===== config.mk =====
export PLATFORM = ihp-sg13g2
export DESIGN_NAME = cache_tag_ctrl
export DESIGN_NICKNAME = d
export VERILOG_FILES = /design/src/rtl/cache_tag_ctrl.sv
export SDC_FILE = /design/constraint.sdc
export NUM_CORES = 1
export LEC_CHECK = 0
export BUFFER_PORTS_ARGS = -buffer_cell sg13g2_buf_2
export CELL_PAD_IN_SITES_DETAIL_PLACEMENT = 1
export CELL_PAD_IN_SITES_GLOBAL_PLACEMENT = 1
export CORE_ASPECT_RATIO = 0.7
export CORE_MARGIN = 25
export CORE_UTILIZATION = 41
export DETAILED_ROUTE_END_ITERATION = 8
export PLACE_DENSITY_LB_ADDON = 0.1
export SLEW_MARGIN = 20
export SYNTH_ARGS = -nofsm -noshare
export SYNTH_HDL_FRONTEND = slang
export SYNTH_SLANG_ARGS = --single-unit

===== constraint.sdc =====
create_clock -name clk -period 1.33 [get_ports clk]
set_input_delay 0.399 -clock clk [delete_from_list [all_inputs] [get_ports clk]]
set_output_delay 0.399 -clock clk [all_outputs]
set_load 0.03 [all_outputs]

===== src/rtl/cache_tag_ctrl.sv =====
// -----------------------------------------------------------------------------
// cache_tag_ctrl
//
// Lookup/refill controller for the 4-entry tag CAM of a 2-way set-associative
// cache. A CPU block request is accepted in IDLE. Its tag is presented to the
// CAM match port, and hit/miss is resolved from the returned match bits,
// filtered by set and by the internal valid bits. A miss runs a main-memory
// refill handshake and then writes the tag into the chosen victim entry.
//
// CAM entry e maps to set e[1], way e[0].
//
// Ports
//   clk        clock, rising edge
//   rst        asynchronous active-high reset
//   cpu_req    request strobe, sampled only while cpu_ready=1
//   cpu_addr   {tag, set, offset}, latched on accept
//   cpu_ready  high exactly when the FSM is in IDLE
//   cpu_done   one-cycle completion pulse
//   cpu_hit    with cpu_done: 1 = hit, 0 = miss (refilled or timed out)
//   cpu_way    with cpu_done: CAM entry index = 2*set + way
//   cpu_err    with cpu_done: refill timed out
//   cam_argin  latched tag, driven to the CAM match port
//   cam_mbits  CAM match bits, combinational from cam_argin
//   cam_din    tag to write into the CAM
//   cam_addrs  CAM entry to write
//   cam_we     one-cycle CAM write strobe
//   mem_req    refill request, held until ack or timeout
//   mem_addr   refill block address {tag, set}
//   mem_ack    refill-complete pulse, honoured only in REFILL
// -----------------------------------------------------------------------------
module cache_tag_ctrl #(
  parameter int TAG_W       = 7,
  parameter int OFF_W       = 2,
  parameter int ADDR_W      = TAG_W + 1 + OFF_W,
  parameter int MEM_TIMEOUT = 255
) (
  input  logic              clk,
  input  logic              rst,
  input  logic              cpu_req,
  input  logic [ADDR_W-1:0] cpu_addr,
  output logic              cpu_ready,
  output logic              cpu_done,
  output logic              cpu_hit,
  output logic [1:0]        cpu_way,
  output logic              cpu_err,
  output logic [TAG_W-1:0]  cam_argin,
  input  logic [3:0]        cam_mbits,
  output logic [TAG_W-1:0]  cam_din,
  output logic [1:0]        cam_addrs,
  output logic              cam_we,
  output logic              mem_req,
  output logic [TAG_W:0]    mem_addr,
  input  logic              mem_ack
);

  localparam int CNT_W = $clog2(MEM_TIMEOUT + 1);

  typedef enum logic [1:0] {
    IDLE,
    LOOKUP,
    REFILL,
    WRITE
  } state_t;

  state_t state, state_nxt;

  // Request context latched on accept.
  logic [TAG_W-1:0] tag_q;
  logic             set_q;

  // Replacement bookkeeping. lru_q[s] names the way to replace next in set s.
  logic [3:0]       valid_q, valid_nxt;
  logic [1:0]       lru_q, lru_nxt;
  logic [1:0]       victim_q, victim_nxt;
  logic [CNT_W-1:0] cnt_q, cnt_nxt;

  // Next values of the registered CPU response.
  logic             done_nxt, hit_nxt, err_nxt;
  logic [1:0]       way_nxt;

  logic             accept;
  logic [3:0]       setmask;
  logic [3:0]       hitvec;
  logic             hit_any;
  logic [1:0]       hit_entry;
  logic             victim_way;
  logic [1:0]       miss_victim;
  logic             timeout;

  // Offset bits select a word inside the block; the tag controller ignores them.
  logic             unused_offset;
  assign unused_offset = ^cpu_addr[OFF_W-1:0];

  assign accept = (state == IDLE) && cpu_req;

  // ---------------------------------------------------------------------------
  // Lookup: match bits from entries outside the request's set, or from entries
  // never written since reset, are stale and must not count as hits.
  // ---------------------------------------------------------------------------
  assign setmask = set_q ? 4'b1100 : 4'b0011;
  assign hitvec  = cam_mbits & valid_q & setmask;
  assign hit_any = |hitvec;

  always_comb begin
    casez (hitvec)
      4'b???1: hit_entry = 2'd0;
      4'b??10: hit_entry = 2'd1;
      4'b?100: hit_entry = 2'd2;
      4'b1000: hit_entry = 2'd3;
      default: hit_entry = 2'd0;
    endcase
  end

  // Victim: fill an invalid way first (way0 before way1), otherwise the LRU way.
  always_comb begin
    if (!valid_q[{set_q, 1'b0}]) begin
      victim_way = 1'b0;
    end else if (!valid_q[{set_q, 1'b1}]) begin
      victim_way = 1'b1;
    end else begin
      victim_way = lru_q[set_q];
    end
  end

  assign miss_victim = {set_q, victim_way};

  // The counter holds the number of REFILL cycles already completed, so the
  // MEM_TIMEOUT-th cycle without an ack is the last one.
  assign timeout = (cnt_q == CNT_W'(MEM_TIMEOUT - 1));

  // ---------------------------------------------------------------------------
  // FSM state register
  // ---------------------------------------------------------------------------
  always_ff @(posedge clk or posedge rst) begin
    if (rst) begin
      state <= IDLE;
    end else begin
      state <= state_nxt;
    end
  end

  // ---------------------------------------------------------------------------
  // FSM next-state and next-value logic
  // ---------------------------------------------------------------------------
  // NOTE: every signal written here gets a default first, so no path through the
  // case statement can leave one unassigned and infer a latch.
  always_comb begin
    state_nxt  = state;
    valid_nxt  = valid_q;
    lru_nxt    = lru_q;
    victim_nxt = victim_q;
    cnt_nxt    = cnt_q;
    done_nxt   = 1'b0;
    hit_nxt    = 1'b0;
    err_nxt    = 1'b0;
    way_nxt    = cpu_way;

    unique case (state)
      IDLE: begin
        if (cpu_req) begin
          state_nxt = LOOKUP;
        end
      end

      LOOKUP: begin
        if (hit_any) begin
          done_nxt       = 1'b1;
          hit_nxt        = 1'b1;
          way_nxt        = hit_entry;
          lru_nxt[set_q] = ~hit_entry[0];
          state_nxt      = IDLE;
        end else begin
          victim_nxt = miss_victim;
          cnt_nxt    = '0;
          state_nxt  = REFILL;
        end
      end

      REFILL: begin
        cnt_nxt = cnt_q + CNT_W'(1);
        // An ack arriving in the timeout cycle still completes the refill.
        if (mem_ack) begin
          state_nxt = WRITE;
        end else if (timeout) begin
          done_nxt  = 1'b1;
          err_nxt   = 1'b1;
          way_nxt   = victim_q;
          state_nxt = IDLE;
        end
      end

      WRITE: begin
        valid_nxt[victim_q] = 1'b1;
        lru_nxt[set_q]      = ~victim_q[0];
        done_nxt            = 1'b1;
        way_nxt             = victim_q;
        state_nxt           = IDLE;
      end

      default: begin
        state_nxt = IDLE;
      end
    endcase
  end

  // ---------------------------------------------------------------------------
  // Datapath and response registers
  // ---------------------------------------------------------------------------
  // NOTE: valid_q must be reset even though it behaves like a small array: the
  // CAM contents after power-up are garbage, and valid is what masks them out.
  always_ff @(posedge clk or posedge rst) begin
    if (rst) begin
      tag_q    <= '0;
      set_q    <= 1'b0;
      valid_q  <= '0;
      lru_q    <= '0;
      victim_q <= '0;
      cnt_q    <= '0;
      cpu_done <= 1'b0;
      cpu_hit  <= 1'b0;
      cpu_err  <= 1'b0;
      cpu_way  <= '0;
    end else begin
      if (accept) begin
        tag_q <= cpu_addr[ADDR_W-1:OFF_W+1];
        set_q <= cpu_addr[OFF_W];
      end
      valid_q  <= valid_nxt;
      lru_q    <= lru_nxt;
      victim_q <= victim_nxt;
      cnt_q    <= cnt_nxt;
      cpu_done <= done_nxt;
      cpu_hit  <= hit_nxt;
      cpu_err  <= err_nxt;
      cpu_way  <= way_nxt;
    end
  end

  // ---------------------------------------------------------------------------
  // Outputs decoded from state. The handshake strobes come straight from the
  // state register, so reset removes them asynchronously.
  // ---------------------------------------------------------------------------
  assign cpu_ready = (state == IDLE);
  assign mem_req   = (state == REFILL);
  assign cam_we    = (state == WRITE);
  assign cam_argin = tag_q;
  assign cam_din   = tag_q;
  assign cam_addrs = victim_q;
  assign mem_addr  = {tag_q, set_q};

endmodule


Word level (Yosys, flattened, before mapping)
Index checks and enable logic that the tools add are counted.
- bits in registers: 31
- input port bits: 18
- output and inout bits: 32
- word-level logic and storage cells: 85
- add/subtract/negate cells: 1
- order comparisons: 6
- equality and inequality tests: 13
- mux-type cells: 35
- bitwise operators: 6
- reductions and logical operators: 13
- operators by type and width (cell ; count):
    two-way mux 2 bit ; 8
    one-hot mux 8 bit (2 select lines) ; 1
    two-way mux 1 bit ; 15
    one-hot mux 2 bit (3 select lines) ; 2
    < comparator 2 x 3 -> 1 bit, second input constant ; 3
    adder 8 x 1 -> 8 bit, second input constant ; 1
    AND 4 bit ; 2
    == test 8 bit, second input constant ; 1
    two-way mux 8 bit ; 1
    inequality test 2 bit, second input constant ; 4
    one-hot mux 2 bit (4 select lines) ; 1
    AND reduction 2 bit ; 4
    == test 2 bit, second input constant ; 3
    bitwise mux 2 bit ; 2
    == test 4 bit, second input constant ; 1
    two-way mux 4 bit ; 1
    OR 4 bit ; 1
    one-hot mux 2 bit (2 select lines) ; 1
    AND reduction 4 bit ; 1
    nonzero test 2 bit ; 2
    OR reduction 4 bit ; 1
    == test 3 bit, second input constant ; 1
    logical AND 1 bit ; 3
    inequality test 3 x 1 -> 1 bit, second input constant ; 1
    other kinds (11) ; 13

Logic depth before layout (Yosys ltp)
Gate-level depths: netlist (run 1).
- depth in word-level cells: 8
- gate-level depth with buffers: 6
- gate-level depth less buffers: 5

Worst setup path after synthesis (run 1)
No wires, ideal clock.
- kind: input to register
- start: in cam_mbits[2]
- end: reg lru_q[1]
- library setup time: 0.122 ns
- data arrival time: 0.993 ns
- required time: 1.208 ns
- path slack: 0.215 ns
- cell stages on the path: 5
- path buffers: 0
- path through: a22oi_1 -> a21o_2 -> nand2_2 -> and3_1 -> mux2_1
- word-level cells in the longest chain between the ends: 8
- elaborated cells on any way between the ends: 12
- classes of those cells: eq/ne (3); mux (4); bitwise (3); reduce/logical (2)
- RTL lines (element ; line ; RTL):
    start, declared ; 47 ; input logic [3:0] cam_mbits,
    AND 4 bit * (2 in series) ; 101 ; assign hitvec = cam_mbits & valid_q & setmask;
    == test 4 bit or == test 3 bit (tied branches) ; 105 ; casez (hitvec)
    one-hot mux 2 bit (3 select lines) ; 105 ;
    inverter 1 bit ; 170 ; lru_nxt[set_q] = ~hit_entry[0];
    bitwise mux 2 bit ; 170 ;
    two-way mux 2 bit ; 166 ; if (hit_any) begin
    one-hot mux 2 bit (2 select lines) ; 158 ; unique case (state)
    end signal, assigned ; 229 ; lru_q <= lru_nxt;
    end, declared ; 73 ; logic [1:0] lru_q, lru_nxt;
Every way passes the cells marked *; elsewhere a longest branch is shown, timed or not. The select of a mux whose other input is x is not followed.
A chain may end at the register's enable or synchronous reset.

Final worst setup path (run 1)
- start: reg state[1]
- end: out mem_req
- word-level cells in the longest chain between the ends: 1
- RTL lines (element ; line ; RTL):
    start, declared ; 65 ; state_t state, state_nxt;
    start signal, assigned ; 138 ; state <= state_nxt;
    == test 2 bit ; 244 ; assign mem_req = (state == REFILL);
    end, declared ; 51 ; output logic mem_req,
No other way between the ends.

==> flow_metrics.py, run 1 <==
metrics = {
    "timing": {
        "finalSetupViolCount": 0,
        "slew_headroom_pct": 88.44,
        "max_fanout_violation_count": 0,
        "timing.final.crit_period_ps": 1215,
        "max_clock_freq_ghz": 0.8228,
        "rsz0062_at_grt": "no",
        "final.setup_skew_ps": 4.770,
        "timing.hold.ws_ps": 307.9,
        "worst_slew_pin_slew_ps": 289.8,
        "final.setup.tns_ps": 0,
        "final_min_period_over_clock_period_pct": 91.38,
        "hold_viol": 0,
        "final_max_tran_viols": 0,
    },
    "grt": {
        "globalRouteTotalUtil_pct": 4.991,
        "grt_start_max_net_pins": 9,
        "groute.layer.metal3.usage_pct": 8.362,
        "antenna_found_initial": 0,
        "grt_remaining_overflow": 0,
        "grt_pass1_wl_um": 9230,
        "via_count_of_the_first_global_routing_pass": 1278,
        "groute.layer.metal4.usage_pct": 0,
        "busiest_layer": "Metal2",
        "gr_util_metal2_pct": 12.00,
    },
    "clock_network": {
        "cts-resized-gates": 0,
        "clk_path_buf_depth": 2,
        "tritoncts": "built",
        "htree_levels": 3,
        "post_cts_hold_buffer_count": 0,
        "clockRootBuffer": "sg13g2_buf_4",
        "insertion_delay_ps": 220,
        "clock_sinks": 31,
        "clk_slew_on_worst_s_h_paths_ps": 40,
        "cts_made_buffers": 9,
    },
    "routing": {
        "dr.pass1.iters": 4,
        "drt-total-wl_um": 5740,
        "detail_route.drc_violations": 0,
        "ant_nets": 0,
        "routed_via_density": 5.764,
        "drt-initial-drc-count": 53,
        "dr_total_vias": 1124,
        "avgRoutedWirePerCell_um": 29.44,
    },
    "final_layout": {
        "synthesis_to_finish_area_growth_pct": 18.85,
        "layout-drive-gt1-share_pct": 32.82,
        "nets": 214,
        "design_area_um2": 3181,
        "insertedDiodeCount": 0,
        "fillers": 420,
    },
    "floorplan": {
        "die_area_um2": 17240,
        "start_util_pct": 43.38,
        "chipWidth_um": 146.6,
        "num_rows": 17,
        "core_area_um2": 6169,
        "count_of_pins_on_the_block_boundary": 50,
        "fp.dieH_um": 117.6,
        "inserted_tap_cell_count": 0,
    },
    "setup_path": {
        "kind_of_launch_point_of_the_worst_setup_path": "register",
        "crit_path_max_fanout": 8,
        "cp_capture_type": "output pin",
        "arrival_time_of_the_worst_setup_path_ps": 820,
        "critical_path_class": "reg -> out",
        "worstPathRequired_ps": 930,
    },
    "synthesis": {
        "synth.yosys.seq_area_share_pct": 56.75,
        "postSynthAreaPerCell_um2": 18.71,
        "yosys_most_used_dff": "sg13g2_dfrbpq_1",
        "unique_cell_type_count_in_the_yosys_netlist": 26,
        "ys_seq_elements": 31,
        "post_synth_inst_count": 143,
        "syn-num-nets": 161,
        "synth-warning-count": 1,
        "netlist_area_um2": 2676,
    },
    "placed_design": {
        "post-dp-hpwl_um": 4606,
        "placedInstanceArea_um2": 3016,
        "gpl.final_weighted_congestion": 0.5554,
        "io_buffer_count": 47,
    },
    "run": {
        "max_cap_violations": 0,
    },
    "min_path": {
        "min-delay-path-class": "reg -> reg",
    },
    "run_status": {
        "run_status": "finished, final reports clean",
    },
    "pwr": {
        "ir_drop_mv": 10.40,
        "p_leak_nw": 186.2,
        "power.density_cell_area_nw_per_um2": 1243,
    },
}
## state kept, by name, summed over array words and instances, names as in the netlist
signal,cells
cpu_done,1
lru_q,2
set_q,1
cam_addrs,2
valid_q,4
cam_argin,7
cpu_hit,1
cpu_way,2
state,2
cnt_q,8
cpu_err,1
## Yosys cell counts (all sizes together), types with 2 or more instances
cell	instances	area, um^2
xor2	2	29.03
buf	18	154.2
mux2	16	290.3
nand3	6	54.43
nand4	2	21.77
and2	2	18.14
dfrbpq	31	1519
nor2	6	47.17
inv	10	54.43
o21ai	20	181.4
nand2	10	76.20
a21oi	7	68.95
nand2b	6	65.32
## critical path: stages (launching register included)
cell	delay, ps
sg13g2_dfrbpq_1	280
sg13g2_nand2b_2	140
sg13g2_inv_1	60
sg13g2_buf_2	120
## cell usage in the layout, fill, tap and decap left out, types with 2 or more instances in the layout
cell | synthesis | final
sg13g2_nand4_1 | 2 | 2
sg13g2_o21ai_1 | 20 | 20
sg13g2_dfrbpq_1 | 31 | 31
sg13g2_buf_1 | 16 | 12
sg13g2_buf_4 | 1 | 9
sg13g2_inv_1 | 10 | 11
sg13g2_xor2_1 | 2 | 2
sg13g2_nand2b_1 | 4 | 4
sg13g2_and2_1 | 2 | 2
sg13g2_mux2_1 | 16 | 16
sg13g2_a21oi_1 | 6 | 6
sg13g2_nand2b_2 | 2 | 2
sg13g2_nand2_1 | 9 | 9
sg13g2_nand3_1 | 6 | 6
sg13g2_nor2_1 | 5 | 5
sg13g2_buf_2 | 0 | 48
## power by group
| group | switching (mW) | internal, mW |
|---|---|---|
| Combinational | 0.882 | 0.592 |
| Clock | 0.217 | 0.249 |
| Sequential | 0.240 | 1.77 |
| Total | 1.34 | 2.61 |
## final cells by class
type | instances | area [um^2] | area share [%]
flip-flops and latches | 31 | 1519 | 47.75
multi-input cells | 84 | 948.9 | 29.83
repair buffers | 60 | 522.5 | 16.43
clock buffers | 9 | 130.6 | 4.107
inverters | 10 | 54.43 | 1.711
clock inverters | 1 | 5.443 | 0.1711
## cells by family (layout without fill, tap and decap cells)
group	after synthesis	after routing	synth area share [%]
mux	16	16	10.85
buf+inv	28	80	7.797
flops	31	31	56.75
simple gates	36	36	12.68
xor+xnor	2	2	1.085
compound gates	30	30	10.85
## per-stage QoR
step	util, %	setup WS, ps	instances	power, mW
detailed placement	48.88	28.78	181	3.508
CTS	51.09	50.01	191	3.990
global route	51.56	15.84	195	4.202
global placement	48.88	47.46	181	3.473
finish	51.56	114.6	195	3.954
floorplan	-	187.0	143	3.052
## routing by layer
layer / wire [um] / vias to the layer above / part of all wire (%)
Metal1: - / 603 / -
Metal5: 0 / - / 0
Metal3: 2770 / 2 / 48
Metal4: 2 / 0 / 0.035
Metal2: 2967 / 519 / 52
## final timing paths
check                      cells past startpoint  slack [ps]  startpoint    endpoint
setup / recovery                               3         110    state[1]     mem_req
hold / removal                                 1         310    cnt_q[7]    cnt_q[7]
setup reg to reg                               5         240    cnt_q[4]  cpu_way[1]
hold reg to reg                                1         310    cnt_q[7]    cnt_q[7]
max in group asynchronous                      3         540         rst     cpu_hit
min in group asynchronous                      2         470         rst     cpu_err
## repair_timing
item / in CTS / in global routing
setup buffers: 0 / 4
endpoints found under the setup margin: 0 / 1
hold endpoints to repair: 0 / 0
(Power assumes the default switching activity.)
==> run 2, diff against run 1 <==
==> constraint.sdc (replaced) <==
create_clock -name clk -period 1.33 [get_ports clk]
set_input_delay 0.0665 -clock clk [delete_from_list [all_inputs] [get_ports clk]]
set_output_delay 0.0665 -clock clk [all_outputs]
set_load 0.03 [all_outputs]
==> run 2 against run 1 <==
  * Global-route usage fell by 0.44 points
  * First-iteration DRC count rose by 7.5%
  * Fmax rose by 11%
  * Non-clock buffer count fell by 7
  * Critical path depth rose by 2
  * Routed wire length fell by 5.3%
  * Clock power barely moved
  * Flip-flop and latch count did not move
  * Count of clock-buffer cells in the layout did not move
  * Critical path type is now reg -> reg
  * Largest cell class unchanged
==> flow_metrics.py, run 2 (synthesis results as in run 1) <==
metrics = {
    "run_status": {
        "run_status": "finished, final reports clean",
    },
    "timing": {
        "max_fanout_violation_count": 0,
        "final.setup_skew_ps": 4.142,
        "hold_viol": 0,
        "slew_headroom_pct": 90.80,
        "finalSetupViolCount": 0,
        "postLayoutSetupSlackWorst_ps": 234.7,
        "timing.final.crit_period_ps": 1095,
        "final_max_tran_viols": 0,
        "worst_slew_pin_slew_ps": 230.8,
        "rsz0062_at_grt": "no",
        "final.setup.tns_ps": 0,
        "final_min_period_over_clock_period_pct": 82.35,
        "max_clock_freq_ghz": 0.9130,
    },
    "floorplan": {
        "num_rows": 17,
        "chipWidth_um": 146.6,
        "inserted_tap_cell_count": 0,
        "die_area_um2": 17240,
        "fp.dieH_um": 117.6,
        "start_util_pct": 43.38,
        "count_of_pins_on_the_block_boundary": 50,
        "core_area_um2": 6169,
    },
    "placed_design": {
        "gpl.final_weighted_congestion": 0.5564,
        "post-dp-hpwl_um": 4302,
        "post-place-cells": 178,
        "io_buffer_count": 47,
        "placedInstanceArea_um2": 2992,
        "pre_cts_slack_ps": 229.1,
    },
    "final_layout": {
        "layout_common_cells": "sg13g2_buf_2 (47), sg13g2_dfrbpq_1 (31), sg13g2_o21ai_1 (20)",
        "finalNonFillerCells": 188,
        "fillers": 420,
        "design_area_um2": 3128,
        "layout.cells.most_common": "sg13g2_buf_2",
        "nets": 207,
        "max_reg_flops": 8,
        "regMostFlops": "cnt_q",
        "area.sequential_um2": 1519,
        "synthesis_to_finish_area_growth_pct": 16.88,
        "layout-drive-gt1-share_pct": 33.51,
        "multiInputGateArea_um2": 948.9,
        "insertedDiodeCount": 0,
    },
    "setup_path": {
        "kind_of_launch_point_of_the_worst_setup_path": "register",
        "cp_capture_type": "register",
        "critical_path_class": "reg -> reg",
        "worstPathRequired_ps": 1440,
        "crit_path_max_fanout": 6,
        "arrival_time_of_the_worst_setup_path_ps": 1200,
    },
    "clock_network": {
        "post_cts_setup_buffer_count": 0,
        "insertion_delay_ps": 230,
        "cts-resized-gates": 0,
        "cts_made_buffers": 9,
        "clockRootBuffer": "sg13g2_buf_4",
        "post_cts_hold_buffer_count": 0,
        "clk_path_buf_depth": 2,
        "tritoncts": "built",
        "clock_sinks": 31,
        "htree_levels": 3,
        "clk_slew_on_worst_s_h_paths_ps": 40,
    },
    "routing": {
        "dr_total_vias": 1111,
        "ant_nets": 0,
        "dr.pass1.iters": 4,
        "routed_via_density": 5.910,
        "avgRoutedWirePerCell_um": 28.92,
        "drt-total-wl_um": 5437,
        "detail_route.drc_violations": 0,
        "drt-initial-drc-count": 57,
    },
    "grt": {
        "antenna_found_initial": 0,
        "globalRouteTotalUtil_pct": 4.552,
        "via_count_of_the_first_global_routing_pass": 1253,
        "grt_start_max_net_pins": 9,
        "grt_pass1_wl_um": 8388,
        "grt_remaining_overflow": 0,
    },
    "pwr": {
        "ir_drop_mv": 5.883,
        "power.density_cell_area_nw_per_um2": 1250,
        "p_leak_nw": 189.3,
        "internal-power_mw": 2.589,
        "post-layout-total-power_mw": 3.910,
        "p_sw_mw": 1.321,
        "clock_power_share_pct": 11.9,
        "combPwrFrac_pct": 36.8,
        "seq_power_share_pct": 51.3,
        "power.share.switching_pct": 33.78,
    },
    "run": {
        "max_cap_violations": 0,
    },
    "min_path": {
        "min-delay-path-class": "in -> reg",
    },
}
-- run 2: cell count changes in the layout (fill, tap and decap cells not counted), sizes merged --
cell | previous run | this run
buf | 69 | 62
-- run 2: cell type report --
class,instances,area share [%]
inverter,10,1.740
clock buffer,9,4.176
clock inverter,1,0.1740
timing repair buffer,53,15.02
multi-input combinational,84,30.34
sequential,31,48.55
-- run 2: layer usage --
| metal | part of all wire, % | global-route usage [%] | routed length (um) | vias to the layer above |
|---|---|---|---|---|
| Metal1 | - | - | - | 587 |
| Metal2 | 49 | 10.70 | 2652 | 517 |
| Metal3 | 51 | 7.813 | 2763 | 7 |
| Metal4 | 0.40 | 0 | 22 | 0 |
| Metal5 | 0 | 0 | 0 | - |
-- run 2: critical path: stages, from the launching register on --
cell and delay (ps):
sg13g2_dfrbpq_1 230, sg13g2_nand3_1 140, sg13g2_nor4_2 220, sg13g2_o21ai_1 90
sg13g2_o21ai_1 90, sg13g2_mux2_1 200
-- run 2: final timing paths --
check,start,slack (ps),cells past startpoint,to
worst max-delay path,cnt_q[4],230,5,cpu_way[0]
worst min-delay path,mem_ack,30,3,state[0]
worst max register to register,cnt_q[4],230,5,cpu_way[0]
worst min register to register,cnt_q[7],300,1,cnt_q[7]
max in group asynchronous,rst,860,3,cnt_q[6]
min in group asynchronous,rst,170,2,cam_argin[5]
-- run 2: stage by stage --
step | utilization, % | hold WS [ps]
final | 50.71 | 27.32
after global routing | 50.71 | 9.473
after CTS | 50.71 | 21.89
after detailed placement | 48.50 | 256.9
after global placement | 48.50 | 257.9
after floorplan | - | 177.6
-- run 2: power by group through the flow --
stage	registers (mW)	clock network (mW)	logic, mW
4_1_cts	2.01	0.480	1.47
3_5_place_dp	2.02	0	1.46
3_3_place_gp	2.01	0	1.45
6_report	2.01	0.467	1.44
2_1_floorplan	2.11	0	0.944
5_1_grt	2.05	0.523	1.55
==> run 3, diff against run 2 <==
Settings changed: CORE_UTILIZATION 41 to 37.
Clock period 1.33 ns to 0.98 ns, I/O delays scaled along.
==> run 3 against run 2 <==
  * Sequential share of layout area down 4.5 points
  * The flow now finishes with violations (negative setup slack)
  * Routed wire length up 12%
  * Clock skew down 0.83 ps
  * Largest cell class unchanged
  * Largest power group unchanged
==> flow_metrics.py, run 3 (synthesis results as in run 1) <==
metrics = {
    "run_status": {
        "run_status": "finished with violations",
        "failing_checks": "negative setup slack",
    },
    "pwr": {
        "power.share.switching_pct": 33.50,
        "internal-power_mw": 3.780,
        "clock_power_share_pct": 11.0,
        "seq_power_share_pct": 47.0,
        "p_leak_nw": 211.9,
        "p_sw_mw": 1.905,
        "combPwrFrac_pct": 42.1,
        "ir_drop_mv": 10.44,
        "power.density_cell_area_nw_per_um2": 1642,
        "post-layout-total-power_mw": 5.685,
    },
    "final_layout": {
        "nets": 243,
        "insertedDiodeCount": 0,
        "layout.cells.most_common": "sg13g2_buf_2",
        "synthesis_to_finish_area_growth_pct": 29.36,
        "max_reg_flops": 8,
        "multiInputGateArea_um2": 963.4,
        "layout_common_cells": "sg13g2_buf_2 (51), sg13g2_buf_1 (35), sg13g2_dfrbpq_1 (27)",
        "design_area_um2": 3462,
        "layout-drive-gt1-share_pct": 34.82,
        "finalNonFillerCells": 224,
        "fillers": 467,
        "area.sequential_um2": 1526,
        "regMostFlops": "cnt_q",
    },
    "routing": {
        "dr.pass1.iters": 6,
        "ant_nets": 0,
        "avgRoutedWirePerCell_um": 27.10,
        "drt-initial-drc-count": 65,
        "detail_route.drc_violations": 0,
        "drt-total-wl_um": 6070,
        "dr_total_vias": 1252,
        "routed_via_density": 5.589,
    },
    "timing": {
        "timing.final.crit_period_ps": 1009,
        "final_max_tran_viols": 0,
        "rsz0062_at_grt": "yes",
        "max_fanout_violation_count": 0,
        "slew_headroom_pct": 90.49,
        "postLayoutSetupSlackWorst_ps": -29.47,
        "hold_viol": 0,
        "final.setup_skew_ps": 3.310,
        "max_clock_freq_ghz": 0.9906,
        "finalSetupViolCount": 4,
        "worst_slew_pin_slew_ps": 238.4,
        "final_min_period_over_clock_period_pct": 103.0,
    },
    "placed_design": {
        "io_buffer_count": 47,
        "placedInstanceArea_um2": 3195,
        "post-place-cells": 205,
        "post-dp-hpwl_um": 4915,
        "gpl.final_weighted_congestion": 0.5175,
    },
    "setup_path": {
        "arrival_time_of_the_worst_setup_path_ps": 1110,
        "critical_path_class": "reg -> reg",
        "worstPathRequired_ps": 1080,
        "crit_path_max_fanout": 6,
        "kind_of_launch_point_of_the_worst_setup_path": "register",
        "cp_capture_type": "register",
    },
    "run": {
        "max_cap_violations": 0,
    },
    "clock_network": {
        "insertion_delay_ps": 220,
        "htree_levels": 3,
        "clk_slew_on_worst_s_h_paths_ps": 40,
        "cts_made_buffers": 9,
        "clk_path_buf_depth": 2,
        "clock_sinks": 31,
        "clockRootBuffer": "sg13g2_buf_4",
        "tritoncts": "built",
    },
    "floorplan": {
        "chipWidth_um": 151.7,
        "start_util_pct": 39.02,
        "inserted_tap_cell_count": 0,
        "core_area_um2": 6858,
        "num_rows": 18,
        "count_of_pins_on_the_block_boundary": 50,
        "fp.dieH_um": 121.2,
        "die_area_um2": 18370,
    },
    "grt": {
        "antenna_found_initial": 0,
        "via_count_of_the_first_global_routing_pass": 1353,
        "grt_remaining_overflow": 0,
        "grt_start_max_net_pins": 9,
        "globalRouteTotalUtil_pct": 4.728,
        "grt_pass1_wl_um": 9208,
    },
    "min_path": {
        "min-delay-path-class": "in -> reg",
    },
}
[run 3: cell types whose count changed in the layout (fill, tap and decap cells not counted)]
| cell | delta |
|---|---|
| sg13g2_buf_1 | +29 |
| sg13g2_buf_2 | +4 |
| sg13g2_buf_8 | +2 |
| sg13g2_dfrbpq_1 | -4 |
| sg13g2_dfrbpq_2 | +4 |
| sg13g2_dlygate4sd3_1 | +1 |
| sg13g2_inv_1 | -1 |
| sg13g2_inv_2 | +1 |
| sg13g2_nor2_1 | -4 |
| sg13g2_nor2_2 | +4 |
[run 3: metrics by stage]
step | utilization [%] | hold slack (ps) | worst slack (ps) | setup TNS (ps)
2_1_floorplan | - | 160.1 | 6.133 | 0
3_3_place_gp | 46.59 | 242.7 | 10.36 | 0
3_5_place_dp | 46.59 | 239.4 | -24.03 | -69.16
4_1_cts | 49.26 | 3.823 | -12.37 | -14.95
5_1_grt | 50.48 | -1.640 | -89.08 | -864.0
6_report | 50.48 | 8.616 | -29.47 | -75.46
[run 3: critical path, stage by stage (launching register included)]
cell             delay, ps
sg13g2_dfrbpq_1        180
sg13g2_a221oi_1        180
sg13g2_a21o_2          140
sg13g2_buf_8            80
sg13g2_a21oi_2          90
sg13g2_o21ai_1         150
sg13g2_o21ai_1          80
[run 3: power by group through the flow]
stage / clock [mW] / sequential (mW) / combinational, mW
6_report: 0.623 / 2.67 / 2.39
5_1_grt: 0.697 / 2.74 / 2.59
4_1_cts: 0.638 / 2.67 / 2.33
2_1_floorplan: 0 / 2.86 / 1.29
3_5_place_dp: 0 / 2.68 / 2.24
3_3_place_gp: 0 / 2.66 / 2.20
[run 3: area by class of cell]
type	instances	area share, %
Inverter	10	1.625
Clock inverter	1	0.1572
Sequential cell	31	44.08
Clock buffer	9	3.774
Multi-Input combinational cell	84	27.83
Timing Repair Buffer	89	22.54
[run 3: worst paths after layout]
kind,from,endpoint,slack (ps),cells past startpoint
max reg2reg,valid_q[1],cnt_q[5],-30,6
max in group asynchronous,rst,cnt_q[6],500,3
max,valid_q[1],cnt_q[5],-30,6
min,mem_ack,state[0],9,3
min reg2reg,cnt_q[7],cnt_q[7],310,1
min in group asynchronous,rst,cam_argin[6],170,2
[run 3: timing repair]
| item | 4_1_cts | 5_1_grt |
|---|---|---|
| hold buffers | 0 | 1 |
| hold endpoints to repair | 0 | 1 |
| endpoints found under the setup margin | 5 | 16 |
| resized for setup | 3 | 11 |
| setup buffers | 4 | 4 |
| pin swaps | 4 | 10 |
[run 3: routing by layer]
layer	wire length [um]	global-route usage, %	vias to the layer above
Metal2	3345	12.35	577
Metal3	2680	7.248	12
Metal4	44	0.05123	0
Metal5	0	0	-
Metal1	-	-	663
